<file path="src/rtl/status_clr_req_sck_if.sv">
// Status-clear write/request bundle between the SPI register decode, the SCK-side
// request initiator and the HF_CLK-side clear receiver.
interface status_clr_req_sck_if;
    logic       clr_wr;
    logic [7:0] clr_lo;
    logic [5:0] clr_hi;
    logic       status_clr_ack_tgl_hf;
    logic       status_clr_req_tgl_sck;
    logic [7:0] status_clr_lo_sck;
    logic [5:0] status_clr_hi_sck;
    logic       clr_busy;
    logic       clr_merged;

    modport master (
        output clr_wr, clr_lo, clr_hi, status_clr_ack_tgl_hf,
        input  status_clr_req_tgl_sck, status_clr_lo_sck, status_clr_hi_sck,
               clr_busy, clr_merged
    );

    modport slave (
        input  clr_wr, clr_lo, clr_hi, status_clr_ack_tgl_hf,
        output status_clr_req_tgl_sck, status_clr_lo_sck, status_clr_hi_sck,
               clr_busy, clr_merged
    );
endinterface

</file>
<file path="src/rtl/status_clr_req_sck.sv">
// SCK-side status-clear requester: turns clear writes into a req toggle plus a stable
// 14-bit mask, and folds writes arriving mid-flight into one follow-up request.
module status_clr_req_sck (
    input  logic                 SCK,
    input  logic                 RST_sync,
    status_clr_req_sck_if.slave  bus
);

    typedef enum logic [1:0] {
        IDLE     = 2'd0,
        LOAD     = 2'd1,
        WAIT_ACK = 2'd2
    } state_t;

    state_t      state_q;
    logic [13:0] mask_q;
    logic [13:0] pend_q;
    logic        req_q;
    logic        ack_ff1_q;
    logic        ack_ff2_q;
    logic        ack_prev_q;
    logic        merged_q;

    logic [13:0] wr_mask;
    logic [13:0] reload_mask;
    logic        wr_nz;
    logic        ack_edge;

    assign wr_mask     = {bus.clr_hi, bus.clr_lo};
    assign wr_nz       = bus.clr_wr && (wr_mask != 14'd0);
    assign ack_edge    = ack_ff2_q ^ ack_prev_q;
    // A write landing on the ack cycle joins the reissued mask instead of waiting a round trip.
    assign reload_mask = pend_q | (wr_nz ? wr_mask : 14'd0);

    always_ff @(posedge SCK) begin
        if (RST_sync) begin
            state_q    <= IDLE;
            mask_q     <= 14'd0;
            pend_q     <= 14'd0;
            req_q      <= 1'b0;
            ack_ff1_q  <= 1'b0;
            ack_ff2_q  <= 1'b0;
            ack_prev_q <= 1'b0;
            merged_q   <= 1'b0;
        end else begin
            ack_ff1_q  <= bus.status_clr_ack_tgl_hf;
            ack_ff2_q  <= ack_ff1_q;
            ack_prev_q <= ack_ff2_q;

            case (state_q)
                IDLE: begin
                    if (wr_nz) begin
                        mask_q  <= wr_mask;
                        state_q <= LOAD;
                    end
                end
                LOAD: begin
                    req_q   <= ~req_q;
                    state_q <= WAIT_ACK;
                    if (wr_nz) begin
                        pend_q   <= reload_mask;
                        merged_q <= 1'b1;
                    end
                end
                WAIT_ACK: begin
                    if (ack_edge) begin
                        if (reload_mask != 14'd0) begin
                            mask_q  <= reload_mask;
                            pend_q  <= 14'd0;
                            state_q <= LOAD;
                        end else begin
                            state_q <= IDLE;
                        end
                        if (wr_nz) merged_q <= 1'b1;
                    end else if (wr_nz) begin
                        pend_q   <= reload_mask;
                        merged_q <= 1'b1;
                    end
                end
                default: state_q <= IDLE;
            endcase
        end
    end

    assign bus.status_clr_req_tgl_sck = req_q;
    assign bus.status_clr_lo_sck      = mask_q[7:0];
    assign bus.status_clr_hi_sck      = mask_q[13:8];
    assign bus.clr_busy               = (state_q != IDLE) || (pend_q != 14'd0);
    assign bus.clr_merged             = merged_q;

endmodule

</file>
<file path="src/flat_wrapper.sv">
// flat-port wrapper written by rule: the top's interface ports become plain ports
module status_clr_req_sck_flat 
  (SCK, RST_sync, bus_clr_wr, bus_clr_lo, bus_clr_hi, bus_status_clr_ack_tgl_hf, bus_status_clr_req_tgl_sck, bus_status_clr_lo_sck, bus_status_clr_hi_sck, bus_clr_busy, bus_clr_merged);
  status_clr_req_sck_if bus_i ();
  input  logic SCK;
  input  logic RST_sync;
  input wire logic [$bits(bus_i.clr_wr)-1:0] bus_clr_wr;
  input wire logic [$bits(bus_i.clr_lo)-1:0] bus_clr_lo;
  input wire logic [$bits(bus_i.clr_hi)-1:0] bus_clr_hi;
  input wire logic [$bits(bus_i.status_clr_ack_tgl_hf)-1:0] bus_status_clr_ack_tgl_hf;
  output wire logic [$bits(bus_i.status_clr_req_tgl_sck)-1:0] bus_status_clr_req_tgl_sck;
  output wire logic [$bits(bus_i.status_clr_lo_sck)-1:0] bus_status_clr_lo_sck;
  output wire logic [$bits(bus_i.status_clr_hi_sck)-1:0] bus_status_clr_hi_sck;
  output wire logic [$bits(bus_i.clr_busy)-1:0] bus_clr_busy;
  output wire logic [$bits(bus_i.clr_merged)-1:0] bus_clr_merged;
  assign bus_i.clr_wr = bus_clr_wr;
  assign bus_i.clr_lo = bus_clr_lo;
  assign bus_i.clr_hi = bus_clr_hi;
  assign bus_i.status_clr_ack_tgl_hf = bus_status_clr_ack_tgl_hf;
  assign bus_status_clr_req_tgl_sck = bus_i.status_clr_req_tgl_sck;
  assign bus_status_clr_lo_sck = bus_i.status_clr_lo_sck;
  assign bus_status_clr_hi_sck = bus_i.status_clr_hi_sck;
  assign bus_clr_busy = bus_i.clr_busy;
  assign bus_clr_merged = bus_i.clr_merged;
  status_clr_req_sck u_core (.SCK(SCK), .RST_sync(RST_sync), .bus(bus_i));
endmodule
</file>
<file path="config.mk">
export PLATFORM = asap7
export DESIGN_NAME = status_clr_req_sck_flat
export DESIGN_NICKNAME = d
export VERILOG_FILES = /design/src/rtl/status_clr_req_sck_if.sv /design/src/rtl/status_clr_req_sck.sv /design/src/flat_wrapper.sv
export SDC_FILE = /design/constraint.sdc
export NUM_CORES = 1
export LEC_CHECK = 0
export ABC_AREA = 1
export BUFFER_PORTS_ARGS = -buffer_cell BUFx2_ASAP7_75t_R
export CELL_PAD_IN_SITES_DETAIL_PLACEMENT = 1
export CELL_PAD_IN_SITES_GLOBAL_PLACEMENT = 1
export CORE_UTILIZATION = 45
export CORNER = TC
export DETAILED_ROUTE_END_ITERATION = 6
export PLACE_DENSITY_LB_ADDON = 0.1
export SLEW_MARGIN = 20
export SYNTH_ARGS = -nofsm -noshare
export SYNTH_HDL_FRONTEND = slang
export SYNTH_SLANG_ARGS = --single-unit
</file>
<file path="constraint.sdc">
# times in ps, capacitances in fF
create_clock -name SCK -period 610 [get_ports SCK]
set_input_delay 122 -clock SCK [delete_from_list [all_inputs] [get_ports SCK]]
set_output_delay 122 -clock SCK [all_outputs]
set_load 0.5 [all_outputs]
</file>
==> metrics list, run 1 <==
- The startpoint identified for the worst register-to-register timing path is u_core.state_q[1].
* Number of distinct standard cells referenced by the synthesized netlist: 23
- Largest area contributor in the synthesized netlist: DFFHQNx1
- Critical Path AT: 466 ps
- Layout overhead on the synthesized area: 13.1%
- Power spread over the standard cell area amounts to 4740 mW/mm².
* Biggest fanout along the worst timing path: 11
* Max-slew violations: 0
* Worst voltage drop across the vdd grid: 979 µV
* Critical Path Source: bus_clr_hi[5]
* Remaining DRCs: 0
* Async set-or-reset flop fraction in the synthesized netlist: 0%
* Via count of the first global-routing pass: 2186
- Multi-input combinational cell area: 18.8 µm²
* Critical register-to-register path endpoint: u_core.mask_q[10]
- Delay contributed by the slowest stage of the critical path: between 50 and 60 ps
* Path depth of the worst reg2reg path: 8
- Area enclosed by the die boundary: roughly 110 µm²
* Cts repair resizes: 0
* Clock skew: 4.02 ps
- The worst hold path belongs to the class flip-flop to flip-flop.
- The first TritonRoute pass finished after 3 iterations.
- After clock tree synthesis, the clock-pin slew on the worst setup and hold paths is 32 ps.
* Vertical die dimension: ~10 µm
* Largest net degree at the start of global routing: 29
* Final routed wire length divided by cell count: 1.68 µm
- The H-tree generated during clock tree synthesis spans 2 levels.
- Number of nets with antenna violations after routing: 0
* Register-to-register setup slack: 217 ps
* End-of-flow core utilization: 53.2%
- Summed over all layers, the routed wires come to 610 µm.
- TritonCTS built the clock tree.
- The HPWL after detailed placement is 484 µm.
* Flip-flop and latch area: 10.2 µm²
- Pwr Total: 171 µW
* Proportion of layout cells with a drive suffix above 1: 25.1%
- Number of clock buffers inserted by TritonCTS: 5
* Capturing instance or port of the critical path: u_core.mask_q[11]
- Global-route wire length before repair: around 1.0 mm
* Shortest period the worst path allows: 421 ps
* Gr usage total: 7.27%
- At the worst endpoint, the required time is between 600 and 700 ps.
- The number of nets in the synthesized netlist is roughly 290.
* Crit path kind: input port to flip-flop
* Largest cells by area after synthesis: DFFHQNx1 32%, AOI21x1 12%, NOR2x1 8.2%, AO21x1 6.3%, NAND2x1 6.3%
- Broken down by cell family, the worst path's largest delay share belongs to compound AO/OA/AOI/OAI gates.
* Clock network fraction of total power: between 20% and 30%
- Of the total power, registers draw 45.0%.
* Logic depth of the worst path, buffers included: 13
- After layout, the worst path uses a little under 70% of the clock period.
* Final sum of negative setup slack: 0 ps
- Detailed routing inserted a total of roughly 2200 vias.
* CTS max path bufs: 2
* Number of DRC markers in iteration 0: 45
- The top cell type by area accounts for 32.0% of the synthesized area.
- Hold repair after CTS inserted 0 buffers.
* Post-synthesis sequential element count: 35
- During placement, the flow inserted port buffers numbering 34.
* Hold Violations, Final: 0
- Number of max-cap violations: 0
* Number of nets in the layout: 320
- After filler insertion, the fill cell instance count of the layout stands at ~530.
- The largest individual stage delay along the critical path comes from the cell BUFx3.
* Post-synthesis cell area: between 30 and 40 µm²
- Yosys instantiated no cell more often than INVx1.
- From left edge to right edge, the die measures 10.4 µm.
- The analysis attributes to net switching a power of approximately 56 µW.
- Worst slack on hold paths: 48.8 ps
* Global route total overflow: 0
- Net switching is 32.8% of the power.
- Based on the critical path, the design can be clocked at up to 2380 MHz.
* Clock latency of the later-clocked register in the worst-skew pair: 52 ps
- CTS Root Buffer Type: BUFx2
* Synthesis warning total: 1
- Instance area at placement: between 30 and 40 µm²
- The worst setup path is launched from an input port.
- Post-layout instance area: ~36 µm²
* # Post-CTS Setup Buffers: 0
* Cell Int Power: between 100 and 150 µW
- At the end of routability-driven placement, the weighted congestion stood at 0.544.
- Core footprint: around 68 µm²
- Averaged over all synthesized cells, the footprint is roughly 0.12 µm².
- Total leakage power: 0.0283 µW
- The number of antenna diodes in the final layout is 0.
- Critical Path Sink Type: flip-flop
* Most used flip-flop cell after synthesis: DFFHQNx1
- # clock sinks: 35
* Num rows: 30
* Seq/Total Area, Yosys: 32.0%
* Ordered cell list for the critical path: BUFx2 > NOR2x1 > NAND2x1 > NOR2x1 > AOI21x1 > AOI21x1 > NAND2x1 > NOR2x1 > NAND3x1 > OAI21x1 > BUFx3 > NAND2x2 > AOI21x1
* Number of instances in the synthesized netlist: 269
* Slew of the pin with the lowest slew margin: between 150 and 200 ps
* Worst path buffer plus inverter count: 2
* Share of total power in combinational logic: 31.3%
* Detail-routed via count per cell: 6.01
* Post-synth top cells: 44 x INVx1, 35 x DFFHQNx1, 33 x AOI21x1, 30 x NOR2x1
* Setup repair after global routing missed its margin: no
* Number of I/O pins: 35
- Worst slew margin relative to its limit: approximately two fifths
- For this configuration, the core starts out at a cell density of 47.0%.
* Count of endpoints failing setup in the final report: 0
- Status: complete, no violations
## cell type report
| type | instances | share of cell area, % |
|---|---|---|
| well taps | 60 | 4.85 |
| flip-flops and latches | 35 | 28.3 |
| inverters | 44 | 5.34 |
| clock buffers | 8 | 1.98 |
| repair buffers | 36 | 7.36 |
| multi-input cells | 180 | 52.2 |
## state kept, by name, summed over array words and instances, names as in the netlist
| register | count |
|---|---|
| u_core.bus.status_clr_req_tgl_sck | 1 |
| u_core.pend_q | 14 |
| u_core.ack_prev_q | 1 |
| u_core.ack_ff2_q | 1 |
| u_core.mask_q | 14 |
| u_core.bus.clr_merged | 1 |
| u_core.state_q | 2 |
| u_core.ack_ff1_q | 1 |
## per-layer routing
layer | routed length (µm) | GRT usage, %
M7 | 0 | 0
M6 | 0 | 0
M2 | 262 | 16.4
M3 | 286 | 14.6
M4 | 44 | 2.07
M5 | 18 | 2.23
## cell families (layout without fill, tap and decap cells)
kind of cell | after synthesis | count (layout) | share of synthesized area (%)
buffers and inverters | 54 | 88 | 8.96
AND/OR/NAND/NOR | 116 | 116 | 37.6
flip-flops | 35 | 35 | 32.0
AO/OA/AOI/OAI | 63 | 63 | 20.9
XOR/XNOR | 1 | 1 | 0.503
## per-stage QoR
| step | setup WS [ps] | instances |
|---|---|---|
| 3_3_place_gp | 138 | 355 |
| 6_report | 189 | 363 |
| 4_1_cts | 189 | 363 |
| 3_5_place_dp | 136 | 355 |
| 2_1_floorplan | 214 | 269 |
| 5_1_grt | 179 | 363 |
## power groups by stage
stage	Clock, µW	Sequential [µW]	Combinational, µW
2_1_floorplan	0	79.6	44.4
3_3_place_gp	0	79.9	53.7
3_5_place_dp	0	79.9	54.0
4_1_cts	41.3	77.0	54.2
5_1_grt	43.2	77.2	56.5
6_report	40.5	76.9	53.5
## cell usage in the layout (no fill, tap or decap), types with 2 or more instances in the layout
master and count:
AND5x1 2, AOI21x1 33, BUFx2 41, NAND3x1 11
OAI21x1 6, BUFx3 2, AND2x2 16, DFFHQNx1 35
AO21x1 23, INVx1 44, NOR2x1 30, NAND2x2 11
OR3x1 14, NAND2x1 23, AND3x1 4
## how the worst min path moves through the flow
stage          cells after the start        startpoint          endpoint  slack (ps)
6_report                           1  u_core.ack_ff1_q  u_core.ack_ff2_q          49
5_1_grt                            1  u_core.ack_ff1_q  u_core.ack_ff2_q          50
4_1_cts                            1  u_core.ack_ff1_q  u_core.ack_ff2_q          49
3_5_place_dp                       1  u_core.ack_ff1_q  u_core.ack_ff2_q          50
3_3_place_gp                       1  u_core.ack_ff1_q  u_core.ack_ff2_q          49
2_1_floorplan                      1  u_core.ack_ff1_q  u_core.ack_ff2_q          49
No activity file was read; power rests on OpenSTA's default activity.
==> run 2, diff against run 1 <==
--- a/config.mk
+++ b/config.mk
@@ -5,11 +5,11 @@
 export SDC_FILE = /design/constraint.sdc
 export NUM_CORES = 1
 export LEC_CHECK = 0
-export ABC_AREA = 1
+export ABC_AREA = 0
 export BUFFER_PORTS_ARGS = -buffer_cell BUFx2_ASAP7_75t_R
 export CELL_PAD_IN_SITES_DETAIL_PLACEMENT = 1
 export CELL_PAD_IN_SITES_GLOBAL_PLACEMENT = 1
-export CORE_UTILIZATION = 45
+export CORE_UTILIZATION = 40
 export CORNER = TC
 export DETAILED_ROUTE_END_ITERATION = 6
 export PLACE_DENSITY_LB_ADDON = 0.1
==> constraint.sdc (replaced) <==
# times in ps, capacitances in fF
create_clock -name SCK -period 340 [get_ports SCK]
set_input_delay 68 -clock SCK [delete_from_list [all_inputs] [get_ports SCK]]
set_output_delay 68 -clock SCK [all_outputs]
set_load 0.5 [all_outputs]
==> run 2 against run 1 <==
  * The run now ends with setup timing unresolved
  * Core utilization is 4.6 points lower
  * Global-route usage is 0.30 points higher
  * Sequential cell count stayed put
  * Synthesized cell count is 22% lower
  * Sequential share of layout area is 3.4 points higher
  * Wire length is 2.0% lower
  * Register-to-register slack worse by 170 ps
  * Synthesized area is 15% lower
  * Power is 72% higher
==> metrics list, run 2 <==
- Number of H-tree levels: 2 (unchanged)
- The aggregate global-route resource usage came to 7.57% (was 7.27%).
* Number of distinct standard cells referenced by the synthesized netlist: 28 (was 23)
- The final worst clock skew was 5.49 ps (was 4.02 ps).
* Synth top area share: 37.5% (was 32.0%)
- Worst path setup slack after routing: -1.19 ps (was 189 ps)
* Power per cell area: 9090 mW/mm² (was 4740 mW/mm²)
- The boundary pin count came to 35 (unchanged).
- The synthesized netlist net count is 229 (was 287).
- The fraction of the yosys area taken by sequential cells came to 37.5% (was 32.0%).
- The internal power summed over all cells came to 205 µW (was 115 µW).
- Kind of cell with the highest combined delay on the critical path: simple AND/OR/NAND/NOR gates (was compound AO/OA/AOI/OAI gates)
- Largest registers: u_core.mask_q (14), u_core.pend_q (14), u_core.state_q (2) (unchanged).
- Number of nets with antenna violations after routing: 0 (unchanged)
- Leading cell type by number of instances after synthesis: DFFHQNx1 (was INVx1)
- The synthesis warning total was 1 (unchanged).
- The net switching share of the total power came to 30.3% (was 32.8%).
* Clock edge transition at the registers on the reported setup and hold paths: 35 ps (was 32 ps)
- The stage delay of the slowest cell on the critical path is 60 ps (was 56 ps).
- The placed cell count was 305 (was 355).
- Global-route wire length before repair: 980 µm (was 1.01 mm)
- Post-route non-filler standard cell count: 313 (was 363)
- The number of buffers created by CTS is 5 (unchanged).
- In this design, the critical path's most frequently occurring cell is AND4x1.
- Post-synth top cells: 35 x DFFHQNx1, 34 x INVx1, 19 x OA211x2, 13 x NAND2x1, 11 x BUFx2 (was 44 x INVx1, 35 x DFFHQNx1, 33 x AOI21x1, 30 x NOR2x1)
- The combinational group share of total power is 26.7% (was 31.3%).
* Max-slew violations: 0 (unchanged)
- Core footprint: 66.5 µm² (was 67.8 µm²)
- Global route total overflow: 0 (unchanged)
* Remaining DRCs: 0 (unchanged)
- The routed via count was 2045 (was 2181).
- Total leakage power: 0.0264 µW (was 0.0283 µW)
- Clock network fraction of total power: 25.7% (was 23.7%)
- The detailed placer's ending HPWL is 468 µm (was 484 µm).
- CTS max path bufs: 2 (unchanged)
* Proportion of layout cells with a drive suffix above 1: 39.5% (was 25.1%)
- Clock latency of the later-clocked register in the worst-skew pair: 54 ps (was 52 ps)
- Setup repair after global routing missed its margin: yes (was no).
- Final routed wire length divided by cell count: 1.91 µm (was 1.68 µm)
- Ant. Diodes: 0 (unchanged)
* Number of nets in the layout: 270 (was 320)
* Num rows: 30 (unchanged)
* Most used flip-flop cell after synthesis: DFFHQNx1 (unchanged)
- The number of design-rule violations left by the first detailed-router iteration is 38 (was 45).
* Largest net degree at the start of global routing: 21 (was 29)
* Worst path buffer plus inverter count: 2 (unchanged)
* Total wire length: 598 µm (was 610 µm)
* Biggest fanout along the worst timing path: 2 (was 11)
- The fraction of registers with async set or reset after synthesis is 0% (unchanged).
- Critical Path Source Type: flip-flop (was input port)
- Sw power: 88.8 µW (was 56.1 µW)
- Seq pwr share: 47.6% (was 45.0%)
- The start of the worst register-to-register path is u_core.pend_q[3] (was u_core.state_q[1]).
* Most common library cell in the layout ignoring fill and taps: BUFx2 (was INVx1)
* Post-synthesis sequential element count: 35 (unchanged)
- The via count of the first global-routing pass came to 2020 (was 2186).
* Pre-Repair DR Iteration Count: 2 (was 3)
- Worst slew margin relative to its limit: 73.0% (was 40.9%)
- Hold Violations, Final: 0 (unchanged)
- The measured slew at the worst slew-check pin is 86.5 ps (was 189 ps).
- Startpoint of the most critical hold path: bus_status_clr_ack_tgl_hf (was u_core.ack_ff1_q)
- Instance area at placement: 31.5 µm² (was 35.4 µm²)
* Failing checks: setup timing
- The CTS tree is built (unchanged).
- Status: complete, but fails checks (was complete, no violations).
- Subtracting the final worst setup slack from the clock period gives 341 ps.
- The netlist area before placement came to 27.2 µm² (was 31.9 µm²).
* Largest cells by area after synthesis: DFFHQNx1 38%, OA211x2 8.2%, AOI211x1 6.4%, INVx1 5.5%, AOI22x1 4.3% (was DFFHQNx1 32%, AOI21x1 12%, NOR2x1 8.2%, AO21x1 6.3%, NAND2x1 6.3%)
* Number of input and output port buffers inserted: 34 (unchanged)
* Capturing instance or port of the critical path: bus_clr_busy (was u_core.mask_q[11])
* Initial Utilization: 40.9% (was 47.0%)
- The worst path required time is 272 ps (was 656 ps).
- The worst vdd rail ir drop is 1740 µV (was 979 µV).
- The setup slack on the worst flop-to-flop path is 42 ps (was 217 ps).
* Final sum of negative setup slack: -1.19 ps (was 0 ps)
- # Post-CTS Setup Buffers: 0 (unchanged)
- Largest area contributor in the synthesized netlist: DFFHQNx1 (unchanged)
- Upper clock frequency limit: 2930 MHz
* Ordered cell list for the critical path: AND4x1 > AND3x1 > AND4x1 > AND5x1 > INVx1 > BUFx3 (was BUFx2 > NOR2x1 > NAND2x1 > NOR2x1 > AOI21x1 > AOI21x1 > NAND2x1 > NOR2x1 > NAND3x1 > OAI21x1 > BUFx3 > NAND2x2 > AOI21x1)
- The cell count of the worst reg-to-reg path came to 7 (was 8).
- Count of hold buffers inserted by post-cts repair: 0 (unchanged)
* CTS Root Buffer Type: BUFx2 (unchanged)
* Hold Crit Class: input port to flip-flop (was flip-flop to flip-flop)
- Dividing the final minimum period by the clock period gives 100%.
- Top library cells by usage in the layout, fill and taps aside: 38 x BUFx2, 34 x INVx1, 34 x DFFHQNx1 (was 44 x INVx1, 41 x BUFx2, 35 x DFFHQNx1)
* Detail-routed via count per cell: 6.53 (was 6.01)
- The final estimated routing congestion in global placement was 0.517 (was 0.544).
- The category of the worst setup path capture point is an output port (was flip-flop).
* Area enclosed by the die boundary: 105 µm² (was 109 µm²)
* Vertical die dimension: 10.2 µm (was 10.4 µm)
* Number of max-cap violations: 0 (unchanged)
- Logic depth of the worst path, buffers included: 6 (was 13)
* Crit path kind: flip-flop to output port (was input port to flip-flop)
- The endpoint of the worst register-to-register path is u_core.mask_q[8] (was u_core.mask_q[10]).
- The fill cell total of the finished layout is 467 (was 527).
- The clock net sink count was 35 (unchanged).
* Post-layout instance area: 32.3 µm² (was 36.1 µm²)
- The synthesized area per cell came to 0.129 µm² (was 0.119 µm²).
- Cell with the largest stage delay on the worst path: DFFHQNx1 (was BUFx3)
- The start point of the critical path was u_core.pend_q[3] (was bus_clr_hi[5]).
* Layout overhead on the synthesized area: 18.8% (was 13.1%)
- Critical Path AT: 273 ps (was 466 ps)
- The setup violation total in the final timing report came to 1 (was 0).
* Horizontal die dimension: 10.2 µm (was 10.4 µm)
* Number of instances in the synthesized netlist: 211 (was 269)
==> run 2: cell types whose count changed after synthesis, sizes merged, moves of 5 or more <==
cell / previous run / this run
AOI21: 33 / 6
NOR2: 31 / 7
NAND2: 34 / 13
OA211: 0 / 19
NAND3: 12 / 1
AO32: 0 / 10
AOI211: 0 / 10
INV: 44 / 34
AO21: 23 / 14
OR3: 14 / 5
AOI22: 0 / 8
AND2: 16 / 10
BUF: 10 / 15
==> run 2: area by class of cell <==
type / instances / area [µm²] / share of cell area, %
clock inverter: 2 / 0.175 / 0.542
clock buffer: 6 / 0.569 / 1.76
tap: 60 / 1.75 / 5.42
timing repair buffer: 49 / 3.86 / 12.0
sequential: 35 / 10.2 / 31.6
multi-input combinational: 127 / 14.2 / 44.1
inverter: 34 / 1.49 / 4.60
==> run 2: how the worst min path moves through the flow <==
| stage | depth (start not counted) | slack (ps) | to |
|---|---|---|---|
| 2_1_floorplan | 1 | 49 | u_core.ack_ff2_q |
| 3_3_place_gp | 1 | 49 | u_core.ack_ff2_q |
| 3_5_place_dp | 1 | 50 | u_core.ack_ff2_q |
| 4_1_cts | 2 | 26 | u_core.ack_ff1_q |
| 5_1_grt | 2 | 24 | u_core.ack_ff1_q |
| 6_report | 2 | 28 | u_core.ack_ff1_q |
==> run 2: logic make-up after synthesis <==
kind of cell | Yosys count | synth area share (%)
flops | 35 | 37.5
simple gates | 53 | 18.7
compound gates | 72 | 32.5
xor+xnor | 2 | 1.18
buf+inv | 49 | 10.1
==> run 2: timing repair <==
| item | CTS | global route |
|---|---|---|
| pin swaps | 3 | 0 |
| gates resized for setup | 2 | 0 |
| setup endpoints to repair | 1 | 1 |
==> run 2: routing by layer <==
layer,track usage (%),routed length (µm)
M2,17.9,255
M5,1.88,17
M4,2.60,53
M7,0,0
M6,0,0
M3,14.4,271
==> run 2: power by group through the flow <==
| stage | Sequential [µW] | Combinational (µW) | Clock (µW) |
|---|---|---|---|
| floorplan | 144 | 57.5 | 0 |
| global placement | 145 | 78.5 | 0 |
| detailed placement | 145 | 78.7 | 0 |
| CTS | 140 | 79.2 | 76.5 |
| global route | 140 | 83.0 | 80.2 |
| finish | 140 | 78.4 | 75.3 |
==> run 2: worst register-to-register path, delay by kind of cell (launching register included) <==
kind                   cells  stage delay, ps
buffers and inverters      1              33
flip-flops                 1              60
AO/OA/AOI/OAI              3              94
AND/OR/NAND/NOR            3             102
==> run 2: through the flow <==
step	util, %	hold WS, ps	setup slack, ps	power (µW)
after floorplan	-	48.9	40.7	202
after global placement	47.4	49.2	11.0	224
after detailed placement	47.4	50.2	7.41	224
after CTS	48.6	25.8	-2.80	296
after global routing	48.6	23.5	-11.8	303
final	48.6	27.5	-1.19	293
==> run 3, diff against run 2 <==
--- a/config.mk
+++ b/config.mk
@@ -9,8 +9,9 @@
 export BUFFER_PORTS_ARGS = -buffer_cell BUFx2_ASAP7_75t_R
 export CELL_PAD_IN_SITES_DETAIL_PLACEMENT = 1
 export CELL_PAD_IN_SITES_GLOBAL_PLACEMENT = 1
-export CORE_UTILIZATION = 40
+export CORE_UTILIZATION = 41
 export CORNER = TC
+export CTS_BUF_LIST = BUFx2_ASAP7_75t_R
 export DETAILED_ROUTE_END_ITERATION = 6
 export PLACE_DENSITY_LB_ADDON = 0.1
 export SLEW_MARGIN = 20
==> run 3 against run 2 <==
  * The run still ends with setup timing unresolved
  * Sequential power about the same
  * Power decreased by 5.3%
  * Setup slack got worse by 0.40 ps
  * Wire length increased by 3.7%
  * Critical path depth decreased by 1
  * Non-clock buffer count decreased by 5
  * Hold slack improved by 2.2 ps
  * Cell count decreased by 2.2%
  * Highest routed layer unchanged
==> metrics list, run 3 (synthesis gave the netlist of run 2 again) <==
- The routed via count came to 2060 (was 2045).
- Upper clock frequency limit: 2930 MHz (about the same)
- Failing checks: setup timing (unchanged)
* Clock edge transition at the registers on the reported setup and hold paths: 35 ps (about the same)
- The die outline height was 10.1 µm (was 10.2 µm).
- Ant. Diodes: 0 (unchanged)
* Detail-routed via count per cell: 6.73 (was 6.53)
* Num rows: 29 (was 30)
- Largest net degree at the start of global routing: 21 (unchanged)
- M4 Wirelength: 59 µm (was 53 µm)
- Max-slew violations: 0 (unchanged)
* Horizontal die dimension: 10.1 µm (was 10.2 µm)
* Remaining DRCs: 0 (unchanged)
- Status: complete, but fails checks (unchanged).
- The root cell of the clock tree is BUFx2 (unchanged).
- The total placed instance area came to 31.1 µm² (was 31.5 µm²).
* Max Used Layer: M5 (unchanged)
- Total leakage power: 0.0255 µW (was 0.0264 µW)
- The minimum period implied by the final worst setup slack was 342 ps (was 341 ps).
- Most common library cell in the layout ignoring fill and taps: BUFx2 (unchanged)
- Largest registers: u_core.mask_q (14), u_core.pend_q (14), u_core.state_q (2) (unchanged).
- The count of nets left with antenna violations after detail routing came to 0 (unchanged).
- Worst voltage drop across the vdd grid: 1630 µV (was 1740 µV)
- The critical path startpoint category was a flip-flop (unchanged).
* M3 wire length: 298 µm (was 271 µm)
- The worst hold path class is input port to flip-flop (unchanged).
* Number of max-cap violations: 0 (unchanged)
- The stage delay of the slowest cell on the critical path was 83 ps (was 60 ps).
- Number of nets in the layout: 265 (was 270)
- The clock latency on the worst-skew pair was 53 ps (was 54 ps).
* Length of routed wiring on M2: 240 µm (was 255 µm)
* Required time of the worst setup path: 272 ps (about the same)
* Count of endpoints failing setup in the final report: 1 (unchanged)
- # clock sinks: 35 (unchanged)
- The boundary pin count came to 35 (unchanged).
- The initial core utilization was 42.9% (was 40.9%).
* Count of hold buffers inserted by post-cts repair: 0 (unchanged)
- Setup repair after global routing missed its margin: yes (unchanged)
- Ordered cell list for the critical path: AND4x1 > AND4x1 > AND5x1 > INVx1 > BUFx3 (was AND4x1 > AND3x1 > AND4x1 > AND5x1 > INVx1 > BUFx3).
* Post-layout instance area: 31.7 µm² (was 32.3 µm²)
* Global route total overflow: 0 (unchanged)
- The number of buffers created by CTS was 5 (unchanged).
- The global-route wire length before repair came to 1.01 mm (was 980 µm).
- The final-report hold violation count is 0 (unchanged).
- The critical-path cell with the highest stage delay was DFFHQNx1 (unchanged).
* Pre-Repair DR Iteration Count: 4 (was 2)
- The buffers inserted during post-CTS setup optimization came to 0 (unchanged).
- Final period util: 100% (about the same)
- Power per cell area: 8780 mW/mm² (was 9090 mW/mm²)
- The family with the most delay on the worst path is simple AND/OR/NAND/NOR gates (unchanged).
- The area of the die was 103 µm² (was 105 µm²).
- Register-to-register setup slack: 20 ps (was 42 ps)
* Most common cell on crit path: AND4x1 (unchanged)
* Crit path kind: flip-flop to output port (unchanged)
- Final sum of negative setup slack: -1.59 ps (was -1.19 ps)
- Number of input and output port buffers inserted: 34 (unchanged)
* Worst slack on hold paths: 29.7 ps (was 27.5 ps)
- The worst slew slack as a fraction of its limit was 73.0% (about the same).
* Critical Path Sink Type: output port (unchanged)
- The final worst clock skew was 4.80 ps (was 5.49 ps).
* Via count of the first global-routing pass: 2048 (was 2020)
* Critical Path AT: 274 ps (was 273 ps)
- Number of H-tree levels: 2 (unchanged)
* Layout overhead on the synthesized area: 16.5% (was 18.8%)
- The fraction of final layout cells sized beyond drive strength 1 was 37.9% (was 39.5%).
* Pwr Total: 278 µW (was 293 µW)
- CTS max path bufs: 2 (unchanged)
* Gr usage total: 7.90% (was 7.57%)
- Worst path setup slack after routing: -1.59 ps (was -1.19 ps)
* TritonCTS clock tree: built (unchanged)
* Number of DRC markers in iteration 0: 113 (was 38)
- The core outline area is 63.4 µm² (was 66.5 µm²).
- Top library cells by usage in the layout, fill and taps aside: 38 x BUFx2, 35 x DFFHQNx1, 34 x INVx1 (was 38 x BUFx2, 34 x INVx1, 34 x DFFHQNx1)
* Final routed wire length divided by cell count: 2.03 µm (was 1.91 µm)
- The maximum fanout encountered on the critical timing path is 5 (was 2).
* Slew of the pin with the lowest slew margin: 86.4 ps (was 86.5 ps)
- The post-detailed-routing wire length was 620 µm (was 598 µm).
- The count of buffer and inverter cells on the critical path came to 2 (unchanged).
- The final estimated routing congestion in global placement is 0.543 (was 0.517).
- HPWL after detailed placement: 485 µm (was 468 µm)
==> run 3: path summary, 6_finish.rpt <==
| check | from | endpoint | depth (start not counted) |
|---|---|---|---|
| worst max-delay path | u_core.state_q[1] | bus_clr_busy | 5 |
| worst min-delay path | bus_status_clr_ack_tgl_hf | u_core.ack_ff1_q | 2 |
| worst max register to register | u_core.state_q[1] | u_core.mask_q[2] | 6 |
| worst min register to register | u_core.ack_ff1_q | u_core.ack_ff2_q | 1 |
==> run 3: cell type report <==
type | instances | area (µm²)
fillers | 454 | 31.8
multi-input cells | 127 | 14.2
clock inverters | 3 | 0.204
well taps | 58 | 1.69
repair buffers | 44 | 3.48
inverters | 34 | 1.49
clock buffers | 5 | 0.365
flip-flops and latches | 35 | 10.2
==> run 3: power by group <==
group	leakage [µW]	internal [µW]	switching, µW
registers	0.00783	134	5.86
clock network	0.000546	17.9	43.0
logic	0.0171	38.7	38.4
==> run 3: metrics by stage <==
step,cells,utilization (%),setup WS [ps]
after global placement,298,49.0,7.64
after floorplan,211,-,40.7
after detailed placement,298,49.0,-2.28
after global routing,306,49.9,-11.0
after CTS,306,49.9,-3.28
final,306,49.9,-1.59
==> run 3: repair_timing <==
action / in CTS / in global routing
gates resized for setup: 1 / 0
gates cloned: 0 / 0
endpoints found under the setup margin: 1 / 1
pin swaps: 3 / 2
==> run 3: layer usage <==
layer	vias up	track usage, %
M1	820	-
M2	1086	17.7
M3	128	15.4
M4	26	2.80
M5	0	2.45
M6	0	0
M7	-	0
